<file path="src/rtl/bit_serial_adder_pkg.sv">
// Shared types and constants for the bit-serial add/subtract unit.
package bit_serial_adder_pkg;

  typedef enum logic [1:0] {
    IDLE = 2'd0,
    RUN  = 2'd1,
    DONE = 2'd2
  } state_t;

  localparam int unsigned SLICE_GATES = 9;

endpackage

</file>
<file path="src/rtl/bit_serial_adder_nand_full_adder.sv">
// One-bit full adder made of nine NANDs: two chained half-adder cells plus a carry merge.
module nand_full_adder (
  input  logic x,
  input  logic y,
  input  logic cin,
  output logic s,
  output logic cout
);

  logic n1, n2, n3, p, n4, n5, n6;

  // First half-adder cell: p = x ^ y, n1 = ~(x & y)
  nand g1 (n1, x, y);
  nand g2 (n2, x, n1);
  nand g3 (n3, y, n1);
  nand g4 (p, n2, n3);

  // Second half-adder cell: s = p ^ cin, n4 = ~(p & cin)
  nand g5 (n4, p, cin);
  nand g6 (n5, p, n4);
  nand g7 (n6, cin, n4);
  nand g8 (s, n5, n6);

  // Carry merge: (x & y) | (p & cin)
  nand g9 (cout, n1, n4);

endmodule

</file>
<file path="src/rtl/bit_serial_adder.sv">
// LSB-first serial adder/subtractor, one bit per clock through a single NAND full-adder slice.
module bit_serial_adder
  import bit_serial_adder_pkg::*;
#(
  parameter int unsigned WIDTH = 8
) (
  input  logic             clk,
  input  logic             reset,
  input  logic             in_valid,
  output logic             in_ready,
  input  logic [WIDTH-1:0] a,
  input  logic [WIDTH-1:0] b,
  input  logic             sub,
  output logic             out_valid,
  input  logic             out_ready,
  output logic [WIDTH-1:0] sum,
  output logic             carry_out,
  output logic             overflow
);

  localparam int unsigned CNT_W = (WIDTH > 1) ? $clog2(WIDTH) : 1;
  localparam logic [CNT_W-1:0] LAST = CNT_W'(WIDTH - 1);

  state_t             state, state_next;
  logic [WIDTH-1:0]   op_a, op_b;
  logic               c;
  logic [CNT_W-1:0]   cnt;
  logic               s_bit, c_next;
  logic               accept, last;

  nand_full_adder u_slice (
    .x    (op_a[0]),
    .y    (op_b[0]),
    .cin  (c),
    .s    (s_bit),
    .cout (c_next)
  );

  assign accept = in_valid && in_ready;
  assign last   = (state == RUN) && (cnt == LAST);

  always_ff @(posedge clk) begin
    if (reset) state <= IDLE;
    else       state <= state_next;
  end

  always_comb begin
    state_next = state;
    case (state)
      IDLE: if (in_valid) state_next = RUN;
      RUN:  if (cnt == LAST) state_next = DONE;
      DONE: if (out_ready) state_next = in_valid ? RUN : IDLE;
      default: state_next = IDLE;
    endcase
  end

  always_comb begin
    in_ready  = 1'b0;
    out_valid = 1'b0;
    case (state)
      IDLE: in_ready = 1'b1;
      DONE: begin
        out_valid = 1'b1;
        in_ready  = out_ready;
      end
      default: ;
    endcase
  end

  // Operands shift right so the slice always sees bit 0; results enter sum from the MSB.
  always_ff @(posedge clk) begin
    if (reset) begin
      op_a      <= '0;
      op_b      <= '0;
      c         <= 1'b0;
      cnt       <= '0;
      sum       <= '0;
      carry_out <= 1'b0;
      overflow  <= 1'b0;
    end else if (accept) begin
      op_a <= a;
      op_b <= b ^ {WIDTH{sub}};
      c    <= sub;
      cnt  <= '0;
    end else if (state == RUN) begin
      op_a <= op_a >> 1;
      op_b <= op_b >> 1;
      c    <= c_next;
      sum  <= {s_bit, sum[WIDTH-1:1]};
      if (last) begin
        carry_out <= c_next;
        overflow  <= c ^ c_next;
      end else begin
        cnt <= cnt + 1'b1;
      end
    end
  end

endmodule

</file>
<file path="config.mk">
export PLATFORM = ihp-sg13g2
export DESIGN_NAME = bit_serial_adder
export DESIGN_NICKNAME = d
export VERILOG_FILES = /design/src/rtl/bit_serial_adder_pkg.sv /design/src/rtl/bit_serial_adder_nand_full_adder.sv /design/src/rtl/bit_serial_adder.sv
export SDC_FILE = /design/constraint.sdc
export NUM_CORES = 1
export LEC_CHECK = 0
export BUFFER_PORTS_ARGS = -buffer_cell sg13g2_buf_2
export CAP_MARGIN = 5
export CORE_UTILIZATION = 55
export DETAILED_ROUTE_END_ITERATION = 8
export PLACE_DENSITY = 0.86
export SKIP_LAST_GASP = 1
export SLEW_MARGIN = 20
export SYNTH_ARGS = -nofsm -noshare
export SYNTH_HDL_FRONTEND = slang
export SYNTH_SLANG_ARGS = --single-unit
</file>
<file path="constraint.sdc">
create_clock -name clk -period 1.1 [get_ports clk]
set_clock_uncertainty 0.2 [all_clocks]
set_input_delay 0.165 -clock clk [delete_from_list [all_inputs] [get_ports clk]]
set_output_delay 0.165 -clock clk [all_outputs]
set_load 0.02 [all_outputs]
</file>
* After elaboration in Yosys (flattened, before gate mapping)
Cells that the tools add are included. Widths: inputs -> output; s select.
Operators by class: add/subtract/negate cells 1, eq/ne operators 6, mux-type cells 13, bitwise logic cells 22, reduce and logical (&&, ||, !) cells 9
Operators by type and width (number):
- $mux 8 | 4
- $not 1->1 | 11
- $and 1x1->1 | 9
- $xor 8x8->8 | 1
- $mux 2 | 3
- $ne 2x2->1 const B | 3
- $pmux 2 s3 | 1
- $reduce_and 3->1 | 2
- $mux 1 | 4
- $reduce_and 2->1 | 2
- $add 3x1->3 const B | 1
- $eq 3x3->1 const B | 1
- $eq 2x1->1 const B | 1
- $eq 2x2->1 const B | 1
- $logic_and 1x1->1 | 2
- $logic_not 2->1 | 1
- $pmux 1 s2 | 1
- $reduce_bool 2->1 | 1
- $reduce_or 2->1 | 1
- $xor 1x1->1 | 1
Word-level totals: bits in registers 32, input bits 21, output and inout port bits 12, logic and storage cells 59

* Depth between registers and ports, before layout
depth after elaboration 12, depth in mapped cells 6, depth with buffers taken out 4

* Modules after synthesis
From an unflattened synthesis, not the netlist that was laid out.
Second synthesis, totals: cell total of the unflattened synthesis 181, area, all modules 2950.0 um2
By module, submodules not included:
- bit_serial_adder | times used 1, cells each 176, area an instance 2897.4 um2, seq. area each 1567.6 um2
- nand_full_adder | times used 1, cells each 5, area an instance 52.6 um2, seq. area each 0.0 um2

* Worst setup path after synthesis
Ideal clock, no wire load.
kind input -> register, start input out_ready, end register op_b[0], setup time 122 ps, data arrival time 724 ps, data required time 778 ps, setup slack 54 ps, stages on the path 4, buffers on the path 0, cell sequence nand2b_2 nor2b_1 a221oi_1 nor2_1
Between the ends: longest elaborated chain between the ends 3, elaborated cells on any way between the ends 4, classes of those cells mux: 2; reduce/logical: 2
RTL lines:
- from (decl) | RTL line bit_serial_adder.sv:15 | input logic out_ready,
- $pmux 1 s2 * | RTL line bit_serial_adder.sv:60 | case (state)
- named net in_ready | RTL line bit_serial_adder.sv:10 | output logic in_ready,
- $logic_and 1x1->1 * | RTL line bit_serial_adder.sv:39 | assign accept = in_valid && in_ready;
- $mux 8 or $reduce_bool 2->1 (tied branches)
- to (signal assigned) | RTL line bit_serial_adder.sv:82 | op_b <= b ^ {WIDTH{sub}};
- to (signal assigned) | RTL line bit_serial_adder.sv:87 | op_b <= op_b >> 1;
- to (decl) | RTL line bit_serial_adder.sv:25 | logic [WIDTH-1:0] op_a, op_b;
Mark *: on every way through the listed nets, which the timed path passes. The rest lies on a longest branch. A chain may end at the register's enable or synchronous reset.

* Final worst setup path
start register state[0], end register sum[2]
Between the ends: longest elaborated chain between the ends 5, elaborated cells on any way between the ends 7, classes of those cells eq/ne: 2; mux: 1; bitwise: 1; reduce/logical: 3
RTL lines:
- from (decl) | RTL line bit_serial_adder.sv:24 | state_t state, state_next;
- from (signal assigned) | RTL line bit_serial_adder.sv:44 | else state <= state_next;
- $eq 2x2->1 or $logic_not 2->1 (tied branches) | RTL line bit_serial_adder.sv:60
- $pmux 1 s2 | RTL line bit_serial_adder.sv:60
- $logic_and 1x1->1 | RTL line bit_serial_adder.sv:39
- $not 1->1 (no source line)
- $reduce_and 2->1 (no source line) *
- to (signal assigned) | RTL line bit_serial_adder.sv:89 | sum <= {s_bit, sum[WIDTH-1:1]};
- to (decl) | RTL line bit_serial_adder.sv:16 | output logic [WIDTH-1:0] sum,
Every way passes the cells marked *; elsewhere a longest branch is shown, timed or not.

==> results.txt <==
----------------------------------------------------
[GRT]
  Largest net degree at the start of global routing ... 9
  All-Layer GR Usage ... about 7.5%
  Antenna violations before repair ... 0
  Number of global-route vias before repair ... 1555
  First-pass GRT wire length ... between 9 and 10 mm
  Total congestion overflow after global routing ... 0

[Synthesis]
  Cell type contributing the most total cell area after synthesis ... sg13g2_dfrbpq_1
  Most used standard cells in the synthesized netlist ... sg13g2_nand2_1 (36), sg13g2_dfrbpq_1 (32), sg13g2_a21oi_1 (23)
  Synth warn ... 1
  Synth Register Bits ... 32
  Area share of the largest cell type after synthesis ... 51.22%
  Main area contributors after synthesis ... sg13g2_dfrbpq_1 (51%), sg13g2_nand2_1 (8.5%), sg13g2_a21oi_1 (6.8%)
  Most frequently used flop master after synthesis ... sg13g2_dfrbpq_1
  Gate count of the mapped netlist ... about 180
  Synth Area per Inst ... roughly 17 sq um
  Dominant cell by count in the synthesized netlist ... sg13g2_nand2_1
  Synthesized area ... roughly 0.003 sq mm
  Unique cell type count in the Yosys netlist ... 28
  Fraction of the yosys area taken by sequential cells ... between 50% and 60%

[Run status]
  Status ... finished, violations left
  Failing checks ... negative setup slack

[Pwr]
  Post-layout total power ... ~0.0026 W
  Leak ... ~110 nW
  Clk network pwr share ... 21.4%
  Cell internal power dissipation ... ~0.0021 W
  Switch Pwr ... 0.0004657 W
  Share of total power in combinational logic ... between 10% and 20%
  Sequential share of power ... between 60 and 70%
  Power Dens Cells ... between 600 and 700 mW/mm^2
  Switching power share of the total ... 17.91%
  Peak supply drop ... between 5 and 6 mV

[Clock network]
  CTS tree ... done
  Count of H-tree levels built during CTS ... 3
  Clock edge transition at the registers on the reported setup and hold paths ... 0.04 ns
  CTS root buf ... sg13g2_buf_4
  Clock network latency to the later pin of the worst-skew pair ... 0.21 ns
  Buffers from clock root to sink, at most ... 2
  Number of buffers inserted during clock tree synthesis ... 9
  CTS sink cnt ... 32

[Floorplan]
  Die width ... 109.6 microns
  Tap cells ... 0
  IO Count ... 33
  Initial standard-cell utilization of the core ... 57.66%
  Std-Cell Core Area ... around 0.0053 sq mm
  DIE HEIGHT ... between 100 and 150 microns
  Area enclosed by the die boundary ... 0.01201 sq mm
  Core Rows ... 19

[Critical path]
  CP endpoint kind ... register
  Required time of the worst setup path ... around 1 ns
  Worst setup path class ... reg -> reg
  Startpoint types ... register
  Max FO, Critical Path ... 7
  Arrival time of data at the critical path endpoint ... 1.01 ns

[Place]
  Post-DP HPWL ... 4.307 mm
  Total cell area at the placement stage ... ~0.0037 sq mm
  # port buffers ... 32
  Number of instances in the placed design ... ~250
  Global placer's final weighted congestion ... 0.4778

[Finish]
  Area Growth Syn to Fin ... 38.11%
  Final std cells w/o fill ... slightly below 300
  Number of inserted diodes ... 0
  Fraction of layout cells with a size suffix above 1 ... approximately 28%
  Final instance area ... 0.004228 sq mm
  Number of nets in the finished design ... between 300 and 400

[STA]
  Post-route worst hold slack ... 0.01508 ns
  Time the worst path needs with I/O delays and setup ... ~1.1 ns
  Pins over their fanout limit ... 0
  RSZ-0062 raised after global routing ... true
  Transition time at the pin with the least slew margin ... about 0.2 ns
  Period utilization ... 103.0%
  Final worst-path setup slack ... -0.03341 ns
  Fmax achieved ... between 800 and 900 MHz
  Count of final max-slew check failures ... 0
  Final setup violation count ... 12
  Fin. Hold Viols ... 0
  Normalized max-slew margin ... 91.85%

[Drt]
  Average routed wire per standard cell ... about 25 microns
  Number of nets with antenna violations after detailed routing ... 0
  DRT iter0 DRCs ... 143
  Average vias per placed instance ... between 5 and 6
  Number of vias after detailed routing ... ~1.7k
  Final WL ... 7.191 mm
  Pre-antenna DRT Iters ... 4
  Detailed-route DRC error count ... 0

[Job]
  Max-cap violation count ... 0

[Min path]
  Worst min-delay path class ... in -> reg

----------------------------------------------------
## cell type report
cell class,count,area [sq um]
sequential,32,1573
multi-input combinational,131,1310
fill,180,1081
timing repair buffer,81,954.4
tie,32,232.2
clock buffer,9,130.6
inverter,5,27.22
## power groups by stage
stage | registers, W | clock network, W | logic (W)
2_1_floorplan | 0.00169 | 0 | 0.000188
3_3_place_gp | 0.00169 | 0 | 0.000262
3_5_place_dp | 0.00169 | 0 | 0.000270
4_1_cts | 0.00168 | 0.000571 | 0.000315
5_1_grt | 0.00168 | 0.000623 | 0.000396
6_report | 0.00168 | 0.000557 | 0.000363
## cell usage in the layout, fill, tap and decap left out, types with 5 or more instances in the layout
| master | n |
|---|---|
| sg13g2_a21oi_1 | 20 |
| sg13g2_xnor2_1 | 5 |
| sg13g2_nand3_1 | 7 |
| sg13g2_inv_1 | 5 |
| sg13g2_nand2_1 | 33 |
| sg13g2_buf_8 | 9 |
| sg13g2_o21ai_1 | 7 |
| sg13g2_nor2_1 | 7 |
| sg13g2_a221oi_1 | 5 |
| sg13g2_buf_1 | 18 |
| sg13g2_xor2_1 | 5 |
| sg13g2_and2_1 | 7 |
| sg13g2_a21oi_2 | 8 |
| sg13g2_a22oi_1 | 6 |
| sg13g2_buf_2 | 36 |
| sg13g2_buf_4 | 14 |
| sg13g2_dfrbpq_1 | 29 |
| sg13g2_dlygate4sd3_1 | 13 |
| sg13g2_tiehi | 32 |
## timing repair
action                                  CTS  global route
endpoints found under the setup margin   14            31
gates resized for setup                   6            18
endpoints found under the hold margin    14             0
hold buffers                             13             0
pin swaps                                 0            14
setup buffers                             6             8
## metrics by stage
| step | utilization (%) | TNS [ns] | worst slack, ns |
|---|---|---|---|
| 3_5_place_dp | 68.80 | -0.09429 | -0.02500 |
| 4_1_cts | 76.73 | 0 | 0.007506 |
| 3_3_place_gp | 68.80 | 0 | 0.005638 |
| 6_report | 79.63 | -0.2368 | -0.03341 |
| 5_1_grt | 79.63 | -1.387 | -0.1098 |
| 2_1_floorplan | - | 0 | 0.05396 |
## registers in the layout (all words and copies together) (netlist names)
register,count
overflow,1
c,1
op_a,8
state,2
sum,8
carry_out,1
cnt,3
op_b,8
## critical path, cell delays in order, from the launching register on
cell             delay, ns
sg13g2_dfrbpq_2       0.20
sg13g2_buf_1          0.08
sg13g2_nand2b_1       0.04
sg13g2_buf_4          0.11
sg13g2_buf_8          0.09
sg13g2_buf_8          0.07
sg13g2_nand2_1        0.08
sg13g2_a21oi_1        0.12
## worst paths after layout
path                           to  cells past startpoint  slack (ns)             startpoint
max           sum[2]$_SDFFE_PP0P_                      7       -0.03  state[0]$_SDFFE_PP0P_
min reg2reg   sum[4]$_SDFFE_PP0P_                      2        0.11    sum[5]$_SDFFE_PP0P_
min          op_b[7]$_SDFFE_PP0P_                      4        0.02                    sub
max reg2reg   sum[2]$_SDFFE_PP0P_                      7       -0.03  state[0]$_SDFFE_PP0P_
## cell families (layout without fill, tap and decap cells)
kind of cell | count (synthesis) | in the layout | share of synthesized area, %
compound gates | 46 | 46 | 15.76
xor+xnor | 10 | 10 | 4.742
buf+inv | 17 | 95 | 7.054
flops | 32 | 32 | 51.22
other cells | 1 | 32 | 0.2371
simple gates | 75 | 75 | 20.99
## routing by layer
layer,GRT usage (%),wire [microns]
Metal2,21.31,3950
Metal3,10.19,2664
Metal4,0.08026,546
Metal5,0,29
No activity file was read; power rests on OpenSTA's default activity.
